This design was run with a modified .lib file in place of the original IHP SG13G2 PDK's. Gate delays, capacitances and power were changed (see the excerpt below), so these are not the results of the original IHP SG13G2. The PDK's .lef, .gds and wire RC files are unchanged.

[config.mk]
export PLATFORM = ihp-sg13g2
export DESIGN_NAME = scan_addr_gen
export DESIGN_NICKNAME = d
export VERILOG_FILES = /design/src/rtl/scan_addr_gen.sv
export SDC_FILE = /design/constraint.sdc
export NUM_CORES = 1
export LEC_CHECK = 0
export BUFFER_PORTS_ARGS = -buffer_cell sg13g2_buf_2
export CORE_AREA = 18 18 81 84
export CTS_CLUSTER_SIZE = 4
export DETAILED_ROUTE_END_ITERATION = 10
export DIE_AREA = 0 0 99 102
export LIB_FILES = /design/modified/sg13g2_stdcell_typ_1p20V_25C.lib
export SYNTH_ARGS = -nofsm -noshare
export SYNTH_HDL_FRONTEND = slang
export SYNTH_SLANG_ARGS = --single-unit
[constraint.sdc]
create_clock -name clk -period 1.6 [get_ports clk]
set_input_delay 0.16 -clock clk [delete_from_list [all_inputs] [get_ports clk]]
set_output_delay 0.16 -clock clk [all_outputs]
set_load 0.01 [all_outputs]
[src/rtl/scan_addr_gen.sv]
// scan_addr_gen: address sequencer for one BLK x BLK sample block.
// Emits row-major addresses (y*BLK + x) in raster or zigzag order with a
// valid/ready handshake, then pulses done for one cycle and advances to the
// next of BANKS block buffers. Back-to-back blocks are possible by issuing
// start in the done cycle.
//
// Optional feature: define SCAN_ADDR_GEN_ABORT_EN to add an abort input that
// drops an in-progress scan back to idle without a done pulse and without
// advancing the bank.
//
// state  | meaning
// -------+-------------------------------------------------------------
// S_IDLE | waiting for start; outputs quiet
// S_SCAN | presenting addresses; one step per accepted beat
// S_DONE | single-cycle block-complete pulse; start accepted here too
module scan_addr_gen #(
    parameter int BLK   = 8,
    parameter int BANKS = 2,
    localparam int LW   = $clog2(BLK),
    localparam int AW   = 2 * LW,
    localparam int BW   = (BANKS > 1) ? $clog2(BANKS) : 1
) (
    input  logic          clk,
    input  logic          rst,
    input  logic          start,
    input  logic          mode,
    input  logic          ready,
`ifdef SCAN_ADDR_GEN_ABORT_EN
    input  logic          abort,
`endif
    output logic          valid,
    output logic [AW-1:0] addr,
    output logic [BW-1:0] bank,
    output logic          last,
    output logic          busy,
    output logic          done
);

    typedef enum logic [1:0] {
        S_IDLE = 2'd0,
        S_SCAN = 2'd1,
        S_DONE = 2'd2
    } state_t;

    localparam logic [LW-1:0] XY_MAX   = LW'(BLK - 1);
    localparam logic [BW-1:0] BANK_MAX = BW'(BANKS - 1);

    state_t          state_q, state_d;
    logic [LW-1:0]   x_q, x_d;
    logic [LW-1:0]   y_q, y_d;
    logic            mode_q, mode_d;
    logic [BW-1:0]   bank_q, bank_d;

    logic [LW-1:0]   x_step, y_step;
    logic [BW-1:0]   bank_inc;
    logic            at_end;
    logic            beat_acc;
    logic            abort_hit;

    assign at_end   = (x_q == XY_MAX) && (y_q == XY_MAX);
    assign beat_acc = (state_q == S_SCAN) && ready;

`ifdef SCAN_ADDR_GEN_ABORT_EN
    assign abort_hit = (state_q == S_SCAN) && abort;
`else
    assign abort_hit = 1'b0;
`endif

    // Next bank index; with a single bank this stays at zero.
    always_comb begin
        bank_inc = bank_q + BW'(1);
        if (bank_q == BANK_MAX) begin
            bank_inc = '0;
        end
    end

    // Next (x, y) position for the registered scan order.
    always_comb begin
        x_step = x_q;
        y_step = y_q;
        if (!mode_q) begin
            // Raster: walk along the row, then wrap to the next row.
            if (x_q == XY_MAX) begin
                x_step = '0;
                y_step = y_q + LW'(1);
            end else begin
                x_step = x_q + LW'(1);
            end
        end else if ((x_q[0] ^ y_q[0]) == 1'b0) begin
            // Zigzag, even anti-diagonal: travelling up-right.
            if (x_q == XY_MAX) begin
                y_step = y_q + LW'(1);
            end else if (y_q == '0) begin
                x_step = x_q + LW'(1);
            end else begin
                x_step = x_q + LW'(1);
                y_step = y_q - LW'(1);
            end
        end else begin
            // Zigzag, odd anti-diagonal: travelling down-left.
            if (y_q == XY_MAX) begin
                x_step = x_q + LW'(1);
            end else if (x_q == '0) begin
                y_step = y_q + LW'(1);
            end else begin
                x_step = x_q - LW'(1);
                y_step = y_q + LW'(1);
            end
        end
    end

    // Next-state logic: start acceptance, beat stepping, completion, abort.
    always_comb begin
        state_d = state_q;
        x_d     = x_q;
        y_d     = y_q;
        mode_d  = mode_q;
        bank_d  = bank_q;
        case (state_q)
            S_IDLE, S_DONE: begin
                if (start) begin
                    state_d = S_SCAN;
                    mode_d  = mode;
                    x_d     = '0;
                    y_d     = '0;
                end else begin
                    state_d = S_IDLE;
                end
            end
            S_SCAN: begin
                if (abort_hit) begin
                    // Abort takes priority over a last-beat acceptance.
                    state_d = S_IDLE;
                    x_d     = '0;
                    y_d     = '0;
                end else if (beat_acc) begin
                    if (at_end) begin
                        // Clear position so addr reads zero outside the scan.
                        state_d = S_DONE;
                        x_d     = '0;
                        y_d     = '0;
                        bank_d  = bank_inc;
                    end else begin
                        x_d = x_step;
                        y_d = y_step;
                    end
                end
            end
            default: begin
                state_d = S_IDLE;
                x_d     = '0;
                y_d     = '0;
            end
        endcase
    end

    // State and datapath registers.
    always_ff @(posedge clk or posedge rst) begin
        if (rst) begin
            state_q <= S_IDLE;
            x_q     <= '0;
            y_q     <= '0;
            mode_q  <= 1'b0;
            bank_q  <= '0;
        end else begin
            state_q <= state_d;
            x_q     <= x_d;
            y_q     <= y_d;
            mode_q  <= mode_d;
            bank_q  <= bank_d;
        end
    end

    assign valid = (state_q == S_SCAN);
    assign busy  = (state_q == S_SCAN);
    assign done  = (state_q == S_DONE);
    assign addr  = {y_q, x_q};
    assign bank  = bank_q;
    assign last  = (state_q == S_SCAN) && at_end;

endmodule

[ihp-sg13g2_excerpts/config.mk]
# From ihp-sg13g2/config.mk (excerpt)
# The design's config.mk overrides what is set with ?=.
export DONT_USE_CELLS += \
sg13g2_lgcp_1 \
sg13g2_sighold \
sg13g2_slgcp_1 \
sg13g2_dfrbp_2
export MIN_ROUTING_LAYER    ?= Metal2
export MAX_ROUTING_LAYER    ?= Metal5
[ihp-sg13g2_excerpts/tech.lef]
# From ihp-sg13g2/lef/sg13g2_tech.lef (excerpt)
LAYER Metal1
  TYPE ROUTING ;
  DIRECTION HORIZONTAL ;
  PITCH 0.42 ;
  WIDTH 0.16 ;
END Metal1
LAYER Metal2
  TYPE ROUTING ;
  DIRECTION VERTICAL ;
  PITCH 0.48 ;
  WIDTH 0.20 ;
END Metal2
LAYER Metal3
  TYPE ROUTING ;
  DIRECTION HORIZONTAL ;
  PITCH 0.42 ;
  WIDTH 0.20 ;
END Metal3
LAYER Metal4
  TYPE ROUTING ;
  DIRECTION VERTICAL ;
  PITCH 0.48 ;
  WIDTH 0.20 ;
END Metal4
LAYER Metal5
  TYPE ROUTING ;
  DIRECTION HORIZONTAL ;
  PITCH 0.42 ;
  WIDTH 0.20 ;
END Metal5
# From ihp-sg13g2/lef/sg13g2_stdcell.lef (excerpt)
SITE CoreSite
  CLASS CORE ;
  SIZE 0.48 BY 3.78 ;
END CoreSite
[ihp-sg13g2_excerpts/setRC.tcl]
# From ihp-sg13g2/setRC.tcl (excerpt)
# kohm/um and pF/um, for estimates until the routed wires are extracted.
set_layer_rc -layer Metal2 -resistance 2.53519E-03 -capacitance 1.69121E-04
set_layer_rc -layer Metal3 -resistance 1.54329E-03 -capacitance 1.82832E-04
set_layer_rc -layer Metal4 -resistance 6.31424E-04 -capacitance 1.66454E-04
set_layer_rc -layer Metal5 -resistance 6.84051E-04 -capacitance 8.57431E-05
set_wire_rc -signal -resistance 2.07259E-03 -capacitance 1.73072E-04
set_wire_rc -clock -resistance 2.48603E-03 -capacitance 1.44812E-04
[ihp-sg13g2_excerpts/modified/cells.lib]
/* Modified .lib (not the original IHP SG13G2 values) */
/* Excerpt of the modified library that the flow read. It holds, for a selection of cell families,
   the type with the most instances after synthesis of the first run. It also covers part of the
   worst setup path after layout of the first run. Some of that path's arcs have their delay table,
   with only the index points near the path's slews and loads. Of an arc's conditions, only those
   that set its delay on the path are kept. Further tables are examples, with their first few index
   points only. Everything else is left out. */
/* /design/modified/sg13g2_stdcell_typ_1p20V_25C.lib (modified) */
library (sg13g2_stdcell_typ_1p20V_25C) {
  delay_model : table_lookup;
  capacitive_load_unit (1,pf);
  leakage_power_unit : "1pW";
  time_unit : "1ns";
  voltage_unit : "1V";
  nom_voltage : 1.2;
  power_lut_template (POWER_7x7ds1) {
    variable_1 : input_transition_time;
    variable_2 : total_output_net_capacitance;
  }
  lu_table_template (TIMING_DELAY_7x7ds1) {
    variable_1 : input_net_transition;
    variable_2 : total_output_net_capacitance;
  }
  power_lut_template (passive_POWER_7x1ds1) {
    variable_1 : input_transition_time;
  }
  cell (sg13g2_a21o_1) {
    area : 12.7008;
    pin (X) {
      direction : "output";
      function : "((A1*A2)+B1)";
      timing () {
        related_pin : "B1";
        timing_sense : positive_unate;
        timing_type : combinational;
        when : "(A1 * !A2)";
        cell_rise (TIMING_DELAY_7x7ds1) {
          index_1 ("0.0186, 0.0966");
          index_2 ("0.001, 0.0234");
          values ( \
            "0.0814566, 0.18354", \
            "0.133901, 0.238387" \
          );
        }
      }
    }
    pin (A1) {
      direction : "input";
      capacitance : 0.00339697;
      rise_capacitance : 0.00338748;
      fall_capacitance : 0.00340649;
    }
    pin (A2) {
      direction : "input";
      capacitance : 0.00350918;
      rise_capacitance : 0.00356424;
      fall_capacitance : 0.0034541;
    }
    pin (B1) {
      direction : "input";
      capacitance : 0.00328954;
      rise_capacitance : 0.00336995;
      fall_capacitance : 0.00320914;
    }
  }
  cell (sg13g2_a21oi_1) {
    area : 9.072;
    cell_leakage_power : 59.528;
    pin (Y) {
      direction : "output";
      function : "!((A1*A2)+B1)";
    }
    pin (A1) {
      direction : "input";
      capacitance : 0.0037674;
      rise_capacitance : 0.0037324;
      fall_capacitance : 0.0038024;
    }
    pin (A2) {
      direction : "input";
      capacitance : 0.00381186;
      rise_capacitance : 0.00386977;
      fall_capacitance : 0.00375395;
    }
    pin (B1) {
      direction : "input";
      capacitance : 0.00359786;
      rise_capacitance : 0.003686;
      fall_capacitance : 0.00350974;
    }
  }
  cell (sg13g2_and3_1) {
    area : 12.7008;
    cell_leakage_power : 109.996;
    pin (X) {
      direction : "output";
      function : "(A*B*C)";
      timing () {
        related_pin : "A";
        timing_sense : positive_unate;
        timing_type : combinational;
        cell_rise (TIMING_DELAY_7x7ds1) {
          index_1 ("0.0966, 0.174, 0.3294");
          index_2 ("0.001, 0.0234");
          values ( \
            "0.174031, 0.28288", \
            "0.207134, 0.318178", \
            "0.255189, 0.369545" \
          );
        }
      }
    }
    pin (A) {
      direction : "input";
      capacitance : 0.00268786;
      rise_capacitance : 0.00268032;
      fall_capacitance : 0.0026954;
    }
    pin (B) {
      direction : "input";
      capacitance : 0.00266527;
      rise_capacitance : 0.00270992;
      fall_capacitance : 0.00262063;
    }
    pin (C) {
      direction : "input";
      capacitance : 0.00267383;
      rise_capacitance : 0.00273121;
      fall_capacitance : 0.00261645;
    }
  }
  cell (sg13g2_buf_1) {
    area : 7.2576;
    pin (X) {
      direction : "output";
      function : "A";
      timing () {
        related_pin : "A";
        timing_sense : positive_unate;
        timing_type : combinational;
        cell_rise (TIMING_DELAY_7x7ds1) {
          index_1 ("0.0186, 0.0966");
          index_2 ("0.001, 0.0234");
          values ( \
            "0.053677, 0.12454", \
            "0.0896122, 0.161166" \
          );
        }
      }
    }
    pin (A) {
      direction : "input";
      capacitance : 0.00208232;
      rise_capacitance : 0.00210931;
      fall_capacitance : 0.00205533;
    }
  }
  cell (sg13g2_buf_8) {
    area : 23.5872;
    cell_leakage_power : 318.637;
    pin (X) {
      direction : "output";
      function : "A";
    }
    pin (A) {
      direction : "input";
      capacitance : 0.00788052;
      rise_capacitance : 0.00801214;
      fall_capacitance : 0.0077489;
    }
  }
  cell (sg13g2_dfrbpq_1) {
    area : 48.9888;
    cell_leakage_power : 270.573;
    pin (Q) {
      direction : "output";
      function : "IQ";
      timing () {
        related_pin : "CLK";
        timing_sense : non_unate;
        timing_type : rising_edge;
        cell_rise (TIMING_DELAY_7x7ds1) {
          index_1 ("0.0186, 0.0966");
          index_2 ("0.001, 0.0234");
          values ( \
            "0.196953, 0.279161", \
            "0.244293, 0.327225" \
          );
        }
      }
    }
    pin (CLK) {
      direction : "input";
      capacitance : 0.00282507;
      rise_capacitance : 0.00302874;
      fall_capacitance : 0.00258746;
      internal_power () {
        rise_power (passive_POWER_7x1ds1) {
          index_1 ("0.0186, 0.0966");
          values ( \
            "0.0118201, 0.0114067" \
          );
        }
      }
    }
    pin (D) {
      direction : "input";
      capacitance : 0.00144801;
      rise_capacitance : 0.00143772;
      fall_capacitance : 0.00145831;
    }
    pin (RESET_B) {
      direction : "input";
      capacitance : 0.00518839;
      rise_capacitance : 0.00519852;
      fall_capacitance : 0.00517995;
    }
    ff (IQ,IQN) {
      clear : "RESET_B'";
      clocked_on : "CLK";
      next_state : "D";
    }
  }
  cell (sg13g2_inv_1) {
    area : 5.4432;
    cell_leakage_power : 47.8824;
    pin (Y) {
      direction : "output";
      function : "!(A)";
      timing () {
        related_pin : "A";
        timing_sense : negative_unate;
        timing_type : combinational;
        cell_rise (TIMING_DELAY_7x7ds1) {
          index_1 ("0.0186, 0.0966");
          index_2 ("0.001, 0.0234, 0.039");
          values ( \
            "0.0351656, 0.145174, 0.219114", \
            "0.0681151, 0.217818, 0.294705" \
          );
        }
      }
    }
    pin (A) {
      direction : "input";
      capacitance : 0.00272408;
      rise_capacitance : 0.00277324;
      fall_capacitance : 0.00267492;
    }
  }
  cell (sg13g2_mux2_1) {
    area : 18.144;
    cell_leakage_power : 130.56;
    pin (X) {
      direction : "output";
      function : "(!S*A0)+(S*A1)";
      timing () {
        related_pin : "A0";
        timing_sense : positive_unate;
        timing_type : combinational;
        cell_rise (TIMING_DELAY_7x7ds1) {
          index_1 ("0.0186, 0.0966");
          index_2 ("0.001, 0.0234, 0.039");
          values ( \
            "0.0925374, 0.175255, 0.227248", \
            "0.134134, 0.217242, 0.269348" \
          );
        }
      }
    }
    pin (A0) {
      direction : "input";
      capacitance : 0.00330885;
      rise_capacitance : 0.00335938;
      fall_capacitance : 0.00325832;
    }
    pin (A1) {
      direction : "input";
      capacitance : 0.00343269;
      rise_capacitance : 0.00348301;
      fall_capacitance : 0.00338236;
    }
    pin (S) {
      direction : "input";
      capacitance : 0.00600987;
      rise_capacitance : 0.00606494;
      fall_capacitance : 0.0059548;
    }
  }
  cell (sg13g2_nand2b_2) {
    area : 14.5152;
    pin (Y) {
      direction : "output";
      function : "!(!A_N*B)";
      timing () {
        related_pin : "A_N";
        timing_sense : positive_unate;
        timing_type : combinational;
        cell_rise (TIMING_DELAY_7x7ds1) {
          index_1 ("0.0186, 0.0966");
          index_2 ("0.001, 0.0468, 0.078");
          values ( \
            "0.0909865, 0.182548, 0.24089", \
            "0.143801, 0.236204, 0.294576" \
          );
        }
      }
    }
    pin (A_N) {
      direction : "input";
      capacitance : 0.00191372;
      rise_capacitance : 0.00194192;
      fall_capacitance : 0.00188553;
    }
    pin (B) {
      direction : "input";
      capacitance : 0.00488562;
      rise_capacitance : 0.00496629;
      fall_capacitance : 0.00480496;
    }
  }
  cell (sg13g2_nand3_1) {
    area : 9.072;
    cell_leakage_power : 62.7731;
    pin (Y) {
      direction : "output";
      function : "!(A*B*C)";
    }
    pin (A) {
      direction : "input";
      capacitance : 0.0025054;
      rise_capacitance : 0.00253669;
      fall_capacitance : 0.00247411;
    }
    pin (B) {
      direction : "input";
      capacitance : 0.00261826;
      rise_capacitance : 0.00270997;
      fall_capacitance : 0.00252654;
    }
    pin (C) {
      direction : "input";
      capacitance : 0.00259188;
      rise_capacitance : 0.00269722;
      fall_capacitance : 0.00248654;
    }
  }
  cell (sg13g2_nor3_1) {
    area : 9.072;
    cell_leakage_power : 68.4606;
    pin (Y) {
      direction : "output";
      function : "!(A+B+C)";
      internal_power () {
        related_pin : "C";
        rise_power (POWER_7x7ds1) {
          index_1 ("0.0186, 0.0966");
          index_2 ("0.001, 0.0234, 0.039");
          values ( \
            "0.00397266, 0.00440965, 0.00440105", \
            "0.00379213, 0.00412274, 0.00414291" \
          );
        }
      }
    }
    pin (A) {
      direction : "input";
      capacitance : 0.00319164;
      rise_capacitance : 0.00314834;
      fall_capacitance : 0.00323493;
    }
    pin (B) {
      direction : "input";
      capacitance : 0.0032036;
      rise_capacitance : 0.00319341;
      fall_capacitance : 0.00321379;
    }
    pin (C) {
      direction : "input";
      capacitance : 0.00307269;
      rise_capacitance : 0.00315475;
      fall_capacitance : 0.00299062;
    }
  }
  cell (sg13g2_nor3_2) {
    area : 16.3296;
    pin (Y) {
      direction : "output";
      function : "!(A+B+C)";
      timing () {
        related_pin : "B";
        timing_sense : negative_unate;
        timing_type : combinational;
        cell_fall (TIMING_DELAY_7x7ds1) {
          index_1 ("0.0186, 0.0966, 0.174, 0.3294");
          index_2 ("0.001, 0.0468");
          values ( \
            "0.0293757, 0.0893127", \
            "0.0599041, 0.142277", \
            "0.0769492, 0.182716", \
            "0.0996584, 0.243819" \
          );
        }
      }
    }
    pin (A) {
      direction : "input";
      capacitance : 0.00610527;
      rise_capacitance : 0.00603554;
      fall_capacitance : 0.006175;
    }
    pin (B) {
      direction : "input";
      capacitance : 0.00609691;
      rise_capacitance : 0.00609516;
      fall_capacitance : 0.00609865;
    }
    pin (C) {
      direction : "input";
      capacitance : 0.00590616;
      rise_capacitance : 0.00608774;
      fall_capacitance : 0.00572457;
    }
  }
  cell (sg13g2_o21ai_1) {
    area : 9.072;
    cell_leakage_power : 110.177;
    pin (Y) {
      direction : "output";
      function : "!((A1+A2)*B1)";
      timing () {
        related_pin : "A1";
        timing_sense : negative_unate;
        timing_type : combinational;
        cell_rise (TIMING_DELAY_7x7ds1) {
          index_1 ("0.0186, 0.0966, 0.174");
          index_2 ("0.001, 0.0234");
          values ( \
            "0.112962, 0.37793", \
            "0.161139, 0.432694", \
            "0.192464, 0.479563" \
          );
        }
      }
      internal_power () {
        related_pin : "B1";
        rise_power (POWER_7x7ds1) {
          index_1 ("0.0186, 0.0966");
          index_2 ("0.001, 0.0234, 0.039");
          values ( \
            "0.00186423, 0.00242956, 0.00242117", \
            "0.00169541, 0.00216974, 0.00221264" \
          );
        }
      }
    }
    pin (A1) {
      direction : "input";
      capacitance : 0.00330412;
      rise_capacitance : 0.0033949;
      fall_capacitance : 0.00321334;
    }
    pin (A2) {
      direction : "input";
      capacitance : 0.00327379;
      rise_capacitance : 0.00345699;
      fall_capacitance : 0.00309059;
    }
    pin (B1) {
      direction : "input";
      capacitance : 0.00314544;
      rise_capacitance : 0.00323363;
      fall_capacitance : 0.00305725;
    }
  }
  cell (sg13g2_or2_2) {
    area : 10.8864;
    cell_leakage_power : 166.438;
    pin (X) {
      direction : "output";
      function : "(A+B)";
      timing () {
        related_pin : "A";
        timing_sense : positive_unate;
        timing_type : combinational;
        cell_rise (TIMING_DELAY_7x7ds1) {
          index_1 ("0.0186, 0.0966, 0.174");
          index_2 ("0.001, 0.0468, 0.078");
          values ( \
            "0.076564, 0.158915, 0.209117", \
            "0.12434, 0.207575, 0.257758", \
            "0.156977, 0.242676, 0.292776" \
          );
        }
      }
    }
    pin (A) {
      direction : "input";
      capacitance : 0.00211224;
      rise_capacitance : 0.00210216;
      fall_capacitance : 0.00212233;
    }
    pin (B) {
      direction : "input";
      capacitance : 0.00196392;
      rise_capacitance : 0.00200899;
      fall_capacitance : 0.00191885;
    }
  }
  cell (sg13g2_xor2_1) {
    area : 14.5152;
    cell_leakage_power : 127.524;
    pin (X) {
      direction : "output";
      function : "(A^B)";
      timing () {
        related_pin : "A";
        timing_sense : non_unate;
        timing_type : combinational;
        cell_rise (TIMING_DELAY_7x7ds1) {
          index_1 ("0.0186, 0.0966, 0.174");
          index_2 ("0.001, 0.0234, 0.039");
          values ( \
            "0.100422, 0.326041, 0.480566", \
            "0.149351, 0.382642, 0.53767", \
            "0.179293, 0.430287, 0.586614" \
          );
        }
      }
    }
    pin (A) {
      direction : "input";
      capacitance : 0.00735395;
      rise_capacitance : 0.00744147;
      fall_capacitance : 0.00726641;
    }
    pin (B) {
      direction : "input";
      capacitance : 0.00657358;
      rise_capacitance : 0.00667747;
      fall_capacitance : 0.0064697;
    }
  }
}
Results with the modified .lib:
# Word level (Yosys, flattened, before mapping)

Cells that the tools add are included.

$add $sub $neg: 5
$mul: 0
Divide/modulo/power cells: 0
Order comparisons: 0
Eq/ne operators: 12
Shift operators: 0
Mux-type cells: 24
Bitwise logic cells: 1
Reductions and logical operators: 12

Operators by type and width:

| kind                                                                   | number |
|---|---|
| 3-bit two-way mux                                                      | 17 |
| 3-bit case mux with 2 select lines                                     | 2 |
| 5-bit != test (second input constant)                                  | 2 |
| 3-bit by 1-bit adder with 3-bit output (second input constant)         | 2 |
| 3-bit equality test (second input constant)                            | 2 |
| 3-bit zero test                                                        | 2 |
| 6-bit != test (second input constant)                                  | 1 |
| 3-bit by 1-bit subtractor with 3-bit output (second input constant)    | 2 |
| 5-bit by 4-bit != test with 1-bit output (second input constant)       | 1 |
| 5-bit AND reduction                                                    | 1 |
| 2-bit two-way mux                                                      | 2 |
| 2-bit by 1-bit != test with 1-bit output (second input constant)       | 2 |
| 4-bit by 1-bit != test with 1-bit output (second input constant)       | 1 |
| 2-bit case mux with 2 select lines                                     | 1 |
| 2-bit AND reduction                                                    | 2 |
| 4-bit AND reduction                                                    | 1 |
| 1-bit logical AND                                                      | 3 |
| 3-bit AND reduction                                                    | 1 |
| 2-bit by 1-bit equality test with 1-bit output (second input constant) | 1 |
| 2-bit equality test (second input constant)                            | 1 |
| 2-bit zero test                                                        | 1 |
| 1-bit two-way mux                                                      | 2 |
| 2-bit != test (second input constant)                                  | 1 |
| 2-bit OR reduction                                                     | 1 |
| other kinds (2)                                                        | 2 |

Bits in registers: 10
Bits in latches: 0
Memory bits (writable): 0
ROM bits: 0
Input bits: 5
Output and inout port bits: 11
Logic and storage cells: 59
Memories: 0

# Depth between registers and ports, before layout

Gate-level depths: netlist of the first run.

Word-level depth: 8
Mapped depth: 6
Depth with buffers taken out: 6

# Worst setup path before layout of the first run

Ideal clock, no wire load.

Path kind: reg2reg
From: register y_q[0]
To: register x_q[1]
Arrival: 1.273 ns
Data required time: 1.444 ns
Path slack: 0.171 ns
Cell stages (with the launch flop): 7
Path through: dfrbpq_1 -> buf_8 -> nand3_1 -> and4_1 -> a21oi_2 -> a21oi_1 -> a21o_1

Word-level cells in the longest chain between the ends: 7
Elaborated cells on any way between the ends: 12
Those cells by class: eq/ne (3); mux (6); bitwise (1); reduce/logical (2)

Ends and longest elaborated chain:

| what                               | line    | text |
|---|---|---|
| start: declaration                 | 50      | `logic [LW-1:0] y_q, y_d;` |
| start signal: assignment           | 168     | `y_q <= y_d;` |
| 3-bit equality test                | 60, 101 |  |
| 3-bit two-way mux                  | 101     | `if (y_q == XY_MAX) begin` |
| 3-bit two-way mux                  | 89      | `end else if ((x_q[0] ^ y_q[0]) == 1'b0) begin` |
| 3-bit two-way mux                  | 81      | `if (!mode_q) begin` |
| 3-bit two-way mux                  | 137     | `if (at_end) begin` |
| 3-bit two-way mux                  | 136     | `end else if (beat_acc) begin` |
| 3-bit case mux with 2 select lines | 119     | `case (state_q)` |
| end signal: assignment             | 161     | `x_q <= '0;` |
| end signal: assignment             | 167     | `x_q <= x_d;` |
| end: declaration                   | 49      | `logic [LW-1:0] x_q, x_d;` |

Several ways; a longest one is shown, not always the timed one. The select of a mux whose other input is x is not followed.
A chain may end at the register's enable or synchronous reset.

# Worst setup path in the final report of the first run

From: register state_q[1]
To: register y_q[1]

Word-level cells in the longest chain between the ends: 4
Elaborated cells on any way between the ends: 12
Those cells by class: eq/ne (7); mux (1); reduce/logical (4)

Ends and longest elaborated chain:

| what                                                                                | line    | text |
|---|---|---|
| start: declaration                                                                  | 48      | `state_t state_q, state_d;` |
| start signal: assignment                                                            | 166     | `state_q <= state_d;` |
| 2-bit equality test, or another cell as far along                                   | 119     |  |
| 2-bit OR reduction or 1-bit logical AND (tied branches)                             | 119, 61 |  |
| 2-bit != test (no line) or 2-bit by 1-bit != test with 1-bit output (tied branches) | -       |  |
| 5-bit AND reduction (no line)                                                       | -       |  |

Several ways; a longest one is shown, not always the timed one.

# The excerpt's cells in the synthesized netlist of the first run

Instances and area:

| cell             | number | total area (µm²) |
|---|---|---|
| o21ai_1          | 11     | 99.8 |
| dfrbpq_1         | 10     | 489.9 |
| nor3_1           | 6      | 54.4 |
| a21oi_1          | 5      | 45.4 |
| inv_1            | 5      | 27.2 |
| a21o_1           | 4      | 50.8 |
| and3_1           | 3      | 38.1 |
| nand3_1          | 3      | 27.2 |
| buf_8            | 2      | 47.2 |
| mux2_1           | 2      | 36.3 |
| nand2b_2         | 2      | 29.0 |
| buf_1            | 2      | 14.5 |
| xor2_1           | 1      | 14.5 |
| or2_2            | 1      | 10.9 |
| other types (12) | 22     | 221.4 |
| all cells        | 79     | 1206.6 |

# Cell delays on the worst setup path of the routed design of the first run

Loads are pin plus wire capacitance. Wire resistance can move a delay away from a plain table lookup.

Path kind: reg2reg
Clock arrival at the launching flip-flop: 0.1724 ns

Arcs:

| cell     | pins   | edges      | input wire delay (ns) | slew at the input (ns) | fanout | load capacitance (pF) | cell delay (ns) | output arrival (ns) |
|---|---|---|---|---|---|---|---|---|
| dfrbpq_1 | CLK->Q | rise->rise | 0.0000                | 0.0630                 | 3      | 0.0099                | 0.2566          | 0.4289 |
| nand2b_2 | A_N->Y | rise->rise | 0.0000                | 0.0624                 | 5      | 0.0259                | 0.1706          | 0.5996 |
| buf_1    | A->X   | rise->rise | 0.0001                | 0.0940                 | 4      | 0.0218                | 0.1546          | 0.7542 |
| nor3_2   | B->Y   | rise->fall | 0.0005                | 0.1043                 | 2      | 0.0152                | 0.0877          | 0.8424 |
| nor4_2   | B->Y   | fall->rise | 0.0004                | 0.0700                 | 4      | 0.0193                | 0.2632          | 1.1060 |
| and3_1   | A->X   | rise->rise | 0.0002                | 0.2430                 | 1      | 0.0053                | 0.2503          | 1.3564 |
| a21o_1   | B1->X  | rise->rise | 0.0001                | 0.0658                 | 1      | 0.0030                | 0.1224          | 1.4788 |

Arrival: 1.4789 ns
Data required time: 1.6312 ns
Path slack: 0.1523 ns

Results with the modified .lib:
==> results.sh, run 1 <==
export IMPL_vias=648
export IMPL_fin_hold_ws_ps=203
export IMPL_ant_cells=0
export IMPL_synth_ff_latch_count=10
export IMPL_design_die_area_mm2=0.0101
export IMPL_max_cap_violations=0
export IMPL_ys_warn_count=1
export IMPL_first_pass_grt_wire_length_um=3920
export IMPL_peakVddDrop_mv=4.81
export IMPL_power_switching_share=0.364
export IMPL_flow_area_growth_from_synthesis_pct=19.2
export IMPL_run_status="finished clean"
export IMPL_finalHoldViolations=0
export IMPL_fin_tns_setup_ps=0
export IMPL_setup_worst_path_start="state_q[1]"
export IMPL_hold_depth=2
export IMPL_worst_r2r_src="state_q[1]"
export IMPL_cpPeakStageDelay_ps=260
export IMPL_clk_latency_ps=180
export IMPL_ratio_of_routed_vias_to_standard_cells=6.00
export IMPL_largest_cells_by_area_after_synthesis="sg13g2_dfrbpq_1 (41%), sg13g2_o21ai_1 (8.3%), sg13g2_nor3_1 (4.5%)"
export IMPL_max_clock_freq_mhz=691
export IMPL_numCtsBuffers=3
export IMPL_post_synth_mux_area_share=0.0301
export IMPL_report_final_slew_viol_count=0
export IMPL_normalized_max_slew_margin=0.893
export IMPL_max_slew_worst_pin_slew_ps=267
export IMPL_final_min_period_over_clock_period=0.905
export IMPL_cts_htree_levels=1
export IMPL_crit_end="y_q[1]"
export IMPL_p_total_mw=1.37
export IMPL_design_core_area_mm2=0.00401
export IMPL_die_h_um=102
export IMPL_tap_cell_count=0
export IMPL_synth_cells=79
export IMPL_synth_xor_area_frac=0.0120
export IMPL_reg_to_reg_slack_setup_ps=150
export IMPL_comb_power_share=0.497
export IMPL_i_o_pin_cnt=16
export IMPL_grt_antenna_before_repair=0
export IMPL_layout_drive_gt1_share=0.278
export IMPL_post_synth_top_count_cell="sg13g2_o21ai_1"
export IMPL_synth_comb_area_leader="simple AND/OR/NAND/NOR gates"
export IMPL_detailedRoute_firstPassIterationCount=4
export IMPL_seq_power_share=0.439
export IMPL_endpoint_kind="register"
export IMPL_post_place_ws_ps=114
export IMPL_detail_route_antenna_nets=0
export IMPL_drv_fanout=0
export IMPL_power_density_mw_per_mm2=953
export IMPL_cp_data_arrival_time_ps=1480
export IMPL_die_x_um=99
export IMPL_power_switching_mw=0.499
export IMPL_synth_main_ff_cell="sg13g2_dfrbpq_1"
export IMPL_detailedRoute_firstIterationViolations=63
export IMPL_grt_ovfl_total=0
export IMPL_layout_setup_ws_ps=152
export IMPL_critical_path_s_slowest_cell="sg13g2_dfrbpq_1"
export IMPL_synthTopCellsByCount="sg13g2_o21ai_1 (11), sg13g2_dfrbpq_1 (10), sg13g2_nor2_1 (6), sg13g2_nor3_1 (6)"
export IMPL_clkSinkCount=10
export IMPL_rsz0062_at_grt="no"
export IMPL_timing_critical_path_required_ps=1630
export IMPL_clk_pin_slew_worst_paths_ps=70
export IMPL_placement_rows=17
export IMPL_synth_area_per_cell_um2=15.3
export IMPL_relative_contribution_of_the_clock_network_to_total_power=0.064
export IMPL_routed_wl_um=2410
export IMPL_dpl_hpwl_um=1890
export IMPL_post_synthesis_instance_area_mm2=0.00121
export IMPL_cts_hold_buffers=0
export IMPL_worstPathCellList="nand2b_2 -> buf_1 -> nor3_2 -> nor4_2 -> and3_1 -> a21o_1"
export IMPL_synth_simple_gate_area_frac=0.295
export IMPL_post_route_drc=0
export IMPL_finClkSkew_ps=3.18
export IMPL_cells_on_worst_reg2reg_path=6
export IMPL_clock_tree_root_cell="sg13g2_buf_2"
export IMPL_power_internal_mw=0.872
export IMPL_worstReg2RegEnd="y_q[1]"
export IMPL_timing_critical_path_fanout_max=5
export IMPL_first_global_vias=664
export IMPL_cts_tree="built"
export IMPL_postSynthNetCount=84
export IMPL_layout_min_cycle_time_ps=1450
export IMPL_start_util=0.301
export IMPL_largest_net_degree_at_the_start_of_global_routing=9
export IMPL_timing_hold_worst_class="in2reg"
export IMPL_detail_route_wl_per_cell_um=22.3
export IMPL_max_clock_path_buffers=2
export IMPL_synth_seq_area_share=0.406
export IMPL_gr_usage_all_layers=0.0355
export IMPL_power_static_leakage_nw=79.5
export IMPL_post_synth_top_area_fraction=0.406
export IMPL_place_congestion=0.492
export IMPL_netlist_cell_type_count=26
export IMPL_number_of_buffers_added_on_ports=15
export IMPL_num_nets_final=115
export IMPL_synth_compound_area_share=0.174
export IMPL_netlist_top_cell_by_area="sg13g2_dfrbpq_1"
export IMPL_criticalPathCategory="reg2reg"
export IMPL_setup_viol=0
export IMPL_cp_start_kind="register"
[state kept, by name, indices dropped and copies added, names as in the netlist]
signal   count
mode_q       1
state_q      2
bank         1
x_q          3
y_q          3
[through the flow]
step                      instance area, um^2  std cells   util
after global placement                   1370        102  0.341
final                                    1440        108  0.359
after detailed placement                 1370        102  0.341
after floorplan                          1210         79      -
after CTS                                1400        105  0.348
after global routing                     1440        108  0.359
[worst max-delay path: cells and delay by family (launching register included)]
kind                   cells  cell delay [ps]
AO/OA/AOI/OAI              1              120
buffers and inverters      1              150
flip-flops                 1              260
AND/OR/NAND/NOR            4              770
[power by group through the flow]
stage / sequential (mW) / clock (mW) / combinational, mW
after floorplan: 0.618 / 0 / 0.472
after global placement: 0.604 / 0 / 0.642
after detailed placement: 0.606 / 0 / 0.654
after CTS: 0.599 / 0.0936 / 0.658
after global routing: 0.617 / 0.102 / 0.763
final: 0.602 / 0.0878 / 0.681
[worst min path at each step]
| stage | start | endpoint | slack [ps] |
|---|---|---|---|
| 2_1_floorplan | mode | mode_q | 320 |
| 3_3_place_gp | bank | bank | 390 |
| 3_5_place_dp | bank | bank | 390 |
| 4_1_cts | mode | mode_q | 200 |
| 5_1_grt | mode | mode_q | 180 |
| 6_report | mode | mode_q | 200 |
[layout make-up]
type,instances,area [um^2]
inverter,6,38.1
clock buffer,3,27.2
timing repair buffer,30,247
sequential,10,492
fill,275,2570
multi-input combinational,59,635
[kinds of logic after synthesis]
| kind of cell | after synthesis |
|---|---|
| multiplexers | 2 |
| AND/OR/NAND/NOR | 35 |
| buffers and inverters | 10 |
| AO/OA/AOI/OAI | 21 |
| XOR/XNOR | 1 |
| flip-flops | 10 |
[cells in the final DEF (no fill, tap or decap), types with 2 or more instances in the layout]
cell,n
sg13g2_nand2_1,2
sg13g2_nor4_1,2
sg13g2_nor3_1,5
sg13g2_buf_1,14
sg13g2_mux2_1,2
sg13g2_and2_1,2
sg13g2_and2_2,2
sg13g2_nor2_1,6
sg13g2_buf_2,19
sg13g2_nand2b_2,2
sg13g2_o21ai_1,11
sg13g2_inv_1,5
sg13g2_a21oi_1,5
sg13g2_nor4_2,2
sg13g2_nand3_1,3
sg13g2_dfrbpq_1,9
sg13g2_and3_1,3
sg13g2_a21o_1,4
[routing by layer]
metal	wire, um	GRT usage
Metal2	1250	0.0832
Metal3	1120	0.0606
Metal4	38	0
Metal5	0	0
[what timing repair did]
item	CTS	global route
setup buffers	0	3
endpoints found under the setup margin	0	3
gates resized for setup	0	4
endpoints found under the hold margin	0	0
Power figures use the tool's default switching activity.
==> run 2: changes to the inputs <==
--- a/config.mk
+++ b/config.mk
@@ -11,6 +11,7 @@
 export DETAILED_ROUTE_END_ITERATION = 10
 export DIE_AREA = 0 0 99 102
 export LIB_FILES = /design/modified/sg13g2_stdcell_typ_1p20V_25C.lib
+export MAX_ROUTING_LAYER = Metal4
 export SYNTH_ARGS = -nofsm -noshare
 export SYNTH_HDL_FRONTEND = slang
 export SYNTH_SLANG_ARGS = --single-unit
Results with the modified .lib:
==> results.sh, run 2 (synthesized netlist as in run 1, its figures left out) <==
export IMPL_drv_fanout=0
export IMPL_number_of_buffers_added_on_ports=15
export IMPL_largest_registers="x_q: 3 flops, y_q: 3 flops, state_q: 2 flops"
export IMPL_timing_critical_path_max_delay_family="simple AND/OR/NAND/NOR gates"
export IMPL_vias=645
export IMPL_number_of_stages_on_the_worst_setup_path=6
export IMPL_cts_htree_levels=1
export IMPL_final_min_period_over_clock_period=0.900
export IMPL_largest_net_degree_at_the_start_of_global_routing=9
export IMPL_cp_data_arrival_time_ps=1470
export IMPL_post_route_util=0.359
export IMPL_worstPathCellList="nand2b_2 -> buf_1 -> nor3_2 -> nor4_2 -> and3_1 -> a21o_1"
export IMPL_top_usage_layer="Metal2"
export IMPL_critical_path_s_slowest_cell="sg13g2_dfrbpq_1"
export IMPL_groute_layer_metal3_usage=0.0598
export IMPL_placedCellCount=102
export IMPL_place_congestion=0.609
export IMPL_cp_start_kind="register"
export IMPL_cpPeakStageDelay_ps=260
export IMPL_power_static_leakage_nw=79.5
export IMPL_finalNonFillerCells=108
export IMPL_setup_viol=0
export IMPL_post_route_drc=0
export IMPL_max_slew_worst_pin_slew_ps=265
export IMPL_design_die_area_mm2=0.0101
export IMPL_detail_route_wl_per_cell_um=22.3
export IMPL_detail_route_antenna_nets=0
export IMPL_i_o_pin_cnt=16
export IMPL_cts_hold_buffers=0
export IMPL_metal2_usage=0.0846
export IMPL_ant_cells=0
export IMPL_layout_setup_ws_ps=159
export IMPL_max_clock_path_buffers=2
export IMPL_report_final_slew_viol_count=0
export IMPL_fin_tns_setup_ps=0
export IMPL_timing_hold_worst_class="in2reg"
export IMPL_normalized_max_slew_margin=0.895
export IMPL_flow_area_growth_from_synthesis_pct=19.2
export IMPL_commonest_non_fill_non_tap_cell_in_the_layout="sg13g2_buf_2"
export IMPL_timing_critical_path_fanout_max=5
export IMPL_placement_rows=17
export IMPL_finClkSkew_ps=3.73
export IMPL_cells_on_worst_reg2reg_path=6
export IMPL_endpoint_kind="register"
export IMPL_timing_critical_path_required_ps=1630
export IMPL_clk_pin_slew_worst_paths_ps=70
export IMPL_die_h_um=102
export IMPL_detailedRoute_firstIterationViolations=52
export IMPL_max_clock_freq_mhz=694
export IMPL_clock_tree_root_cell="sg13g2_buf_2"
export IMPL_layout_drive_gt1_share=0.278
export IMPL_cts_tree="built"
export IMPL_power_density_mw_per_mm2=951
export IMPL_routed_wl_um=2400
export IMPL_first_pass_grt_wire_length_um=3930
export IMPL_most_common_layout_cells="sg13g2_buf_2 (19), sg13g2_buf_1 (14), sg13g2_o21ai_1 (11)"
export IMPL_rsz0062_at_grt="no"
export IMPL_detailedRoute_firstPassIterationCount=6
export IMPL_num_nets_final=115
export IMPL_gr_usage_metal4=0
export IMPL_numCtsBuffers=3
export IMPL_layout_min_cycle_time_ps=1440
export IMPL_clkSinkCount=10
export IMPL_cp_num_buf_inv=1
export IMPL_start_util=0.301
export IMPL_criticalPathCategory="reg2reg"
export IMPL_design_core_area_mm2=0.00401
export IMPL_run_status="finished clean"
export IMPL_dpl_hpwl_um=1890
export IMPL_ratio_of_routed_vias_to_standard_cells=5.97
export IMPL_gr_usage_all_layers=0.0491
export IMPL_grt_antenna_before_repair=0
export IMPL_max_cap_violations=0
export IMPL_clk_latency_ps=170
export IMPL_grt_ovfl_total=0
export IMPL_post_place_ws_ps=114
export IMPL_hold_depth=2
export IMPL_first_global_vias=668
export IMPL_die_x_um=99
export IMPL_peakVddDrop_mv=4.80
export IMPL_tap_cell_count=0
export IMPL_fillCellCount=275
export IMPL_finalHoldViolations=0
==> run 2: cell counts in the layout (fill, tap and decap cells not counted) <==
No cell type changed its count.
==> run 2: final cells by class <==
type / instances / area, um^2 / share of cell area
clock buffer: 3 / 27.2 / 0.0189
inverter: 6 / 38.1 / 0.0265
sequential: 10 / 492 / 0.342
multi-input combinational: 59 / 635 / 0.441
timing repair buffer: 30 / 247 / 0.172
==> run 2: layer usage <==
| layer | vias up | share of wire | wire length [um] |
|---|---|---|---|
| Metal5 | - | 0 | 0 |
| Metal4 | 0 | 0.016 | 38 |
| Metal3 | 10 | 0.46 | 1100 |
| Metal2 | 288 | 0.53 | 1270 |
| Metal1 | 347 | - | - |
==> run 2: worst paths after layout <==
path                                  from     end  slack [ps]
min in group asynchronous              rst  x_q[1]         300
worst min-delay path                  mode  mode_q         200
max in group asynchronous              rst    bank         940
worst max register to register  state_q[1]  y_q[1]         160
worst min register to register        bank    bank         410
worst max-delay path            state_q[1]  y_q[1]         160
==> run 2: stage by stage <==
| step | total power, mW | hold slack [ps] | area (um^2) |
|---|---|---|---|
| floorplan | 1.09 | 321 | 1210 |
| global placement | 1.25 | 388 | 1370 |
| detailed placement | 1.26 | 394 | 1370 |
| CTS | 1.35 | 195 | 1400 |
| global route | 1.48 | 181 | 1440 |
| finish | 1.37 | 204 | 1440 |
==> run 2: report_power, final <==
part	switching [mW]	internal (mW)	total, mW
Clock	0.0530	0.0340	0.0871
Combinational	0.369	0.311	0.680
Sequential	0.0742	0.527	0.601
==> run 2: what timing repair did <==
item | CTS | global route
gates resized for setup | 0 | 4
setup buffers | 0 | 3
setup endpoints to repair | 0 | 3
==> run 3: changes to the inputs <==
--- a/config.mk
+++ b/config.mk
@@ -5,13 +5,14 @@
 export SDC_FILE = /design/constraint.sdc
 export NUM_CORES = 1
 export LEC_CHECK = 0
-export BUFFER_PORTS_ARGS = -buffer_cell sg13g2_buf_2
+export BUFFER_PORTS_ARGS = -buffer_cell sg13g2_buf_4
 export CORE_AREA = 18 18 81 84
 export CTS_CLUSTER_SIZE = 4
 export DETAILED_ROUTE_END_ITERATION = 10
 export DIE_AREA = 0 0 99 102
 export LIB_FILES = /design/modified/sg13g2_stdcell_typ_1p20V_25C.lib
 export MAX_ROUTING_LAYER = Metal4
+export PLACE_DENSITY = 0.53
 export SYNTH_ARGS = -nofsm -noshare
 export SYNTH_HDL_FRONTEND = slang
 export SYNTH_SLANG_ARGS = --single-unit
Results with the modified .lib:
==> results.sh, run 3 (synthesized netlist as in run 1, its figures left out) <==
export IMPL_die_x_um=99
export IMPL_timing_critical_path_required_ps=1640
export IMPL_critical_path_s_slowest_cell="sg13g2_nor4_2"
export IMPL_flow_area_growth_from_synthesis_pct=26.9
export IMPL_ratio_of_routed_vias_to_standard_cells=6.05
export IMPL_numCtsBuffers=3
export IMPL_normalized_max_slew_margin=0.839
export IMPL_design_core_area_mm2=0.00401
export IMPL_largest_net_degree_at_the_start_of_global_routing=9
export IMPL_run_status="finished clean"
export IMPL_cts_htree_levels=1
export IMPL_die_h_um=102
export IMPL_timing_critical_path_fanout_max=8
export IMPL_routed_wl_metal4_um=61
export IMPL_power_internal_mw=0.938
export IMPL_i_o_pin_cnt=16
export IMPL_vias=665
export IMPL_setup_viol=0
export IMPL_comb_power_share=0.515
export IMPL_finClkSkew_ps=3.69
export IMPL_clock_tree_root_cell="sg13g2_buf_2"
export IMPL_place_congestion=0.610
export IMPL_rsz0062_at_grt="yes"
export IMPL_detailedRoute_firstPassIterationCount=4
export IMPL_endpoint_kind="register"
export IMPL_max_cap_violations=0
export IMPL_fin_hold_ws_ps=197
export IMPL_cp_start_kind="register"
export IMPL_first_pass_grt_wire_length_um=4210
export IMPL_largest_registers="x_q: 3 flops, y_q: 3 flops, state_q: 2 flops"
export IMPL_cpPeakStageDelay_ps=270
export IMPL_ant_cells=0
export IMPL_commonest_non_fill_non_tap_cell_in_the_layout="sg13g2_buf_4"
export IMPL_fin_tns_setup_ps=0
export IMPL_finalHoldViolations=0
export IMPL_drv_fanout=0
export IMPL_seq_power_share=0.423
export IMPL_power_switching_share=0.354
export IMPL_first_global_vias=676
export IMPL_post_route_util=0.382
export IMPL_report_final_slew_viol_count=0
export IMPL_final_min_period_over_clock_period=0.924
export IMPL_detail_route_wl_per_cell_um=23.2
export IMPL_relative_contribution_of_the_clock_network_to_total_power=0.062
export IMPL_finalNonFillerCells=110
export IMPL_clkSinkCount=10
export IMPL_placedCellCount=100
export IMPL_clk_latency_ps=180
export IMPL_power_switching_mw=0.515
export IMPL_tap_cell_count=0
export IMPL_placement_rows=17
export IMPL_worstPathCellList="nand2b_2 -> buf_2 -> nor3_1 -> nor4_2 -> o21ai_1 -> a21o_1"
export IMPL_layout_min_cycle_time_ps=1480
export IMPL_clk_pin_slew_worst_paths_ps=70
export IMPL_metal3RoutedLength_um=1200
export IMPL_routed_wl_um=2550
export IMPL_layout_drive_gt1_share=0.318
export IMPL_max_clock_freq_mhz=677
export IMPL_power_static_leakage_nw=78.4
export IMPL_start_util=0.301
export IMPL_post_route_drc=0
export IMPL_design_die_area_mm2=0.0101
export IMPL_gr_usage_all_layers=0.0526
export IMPL_criticalPathCategory="reg2reg"
export IMPL_cts_tree="built"
export IMPL_detailedRoute_firstIterationViolations=37
export IMPL_grt_antenna_before_repair=0
export IMPL_p_total_mw=1.45
export IMPL_dpl_hpwl_um=1980
export IMPL_max_slew_worst_pin_slew_ps=404
export IMPL_top_layer_used="Metal4"
export IMPL_power_density_mw_per_mm2=949
export IMPL_number_of_buffers_added_on_ports=15
export IMPL_cp_data_arrival_time_ps=1510
export IMPL_most_common_layout_cells="sg13g2_buf_4 (15), sg13g2_buf_1 (13), sg13g2_o21ai_1 (11)"
export IMPL_max_clock_path_buffers=2
export IMPL_metal2Wirelength_um=1290
export IMPL_timing_hold_worst_class="in2reg"
export IMPL_peakVddDrop_mv=7.50
export IMPL_detail_route_antenna_nets=0
export IMPL_grt_ovfl_total=0
export IMPL_num_nets_final=117
## run 3: cell count changes in the layout (fill, tap and decap cells not counted), sizes merged
cell  previous run  this run
buf             33        35
## run 3: power by group through the flow
stage          logic (mW)  clock network (mW)  registers (mW)
6_report            0.749              0.0896           0.615
5_1_grt             0.836               0.101           0.628
4_1_cts             0.702              0.0900           0.605
3_5_place_dp        0.696                   0           0.613
3_3_place_gp        0.691                   0           0.609
2_1_floorplan       0.472                   0           0.618
## run 3: repair_timing
item | CTS | global route
endpoints found under the setup margin | 0 | 4
setup buffers | 0 | 7
resized for setup | 0 | 7
hold buffers | 0 | 0
## run 3: path summary, 6_finish.rpt
path | slack, ps | startpoint | endpoint | depth (start not counted)
worst min register to register | 410 | bank | bank | 1
max in group asynchronous | 860 | rst | x_q[1] | 3
worst max register to register | 120 | state_q[1] | y_q[1] | 6
worst min-delay path | 200 | mode | mode_q | 2
min in group asynchronous | 610 | rst | y_q[1] | 2
worst max-delay path | 120 | state_q[1] | y_q[1] | 6
## run 3: stage by stage
step,worst slack (ps),cell area [um^2]
after detailed placement,94.9,1440
final,122,1530
after global placement,106,1440
after CTS,64.2,1460
after floorplan,171,1210
after global routing,2.61,1530
## run 3: final cells by class
type,count,area (um^2)
inverters,6,38.1
flip-flops and latches,10,497
fillers,269,2480
clock buffers,3,27.2
repair buffers,32,348
multi-input cells,59,621
## run 3: per-layer routing
metal / GRT usage / up-vias
Metal1: - / 350
Metal2: 0.0917 / 300
Metal3: 0.0632 / 15
Metal4: 0 / 0
Metal5: - / -
## run 3: worst max-delay path: cells and delay by family, from the launching register on
family,cells,cell delay (ps)
buf+inv,1,150
compound gates,2,410
flops,1,260
simple gates,3,530
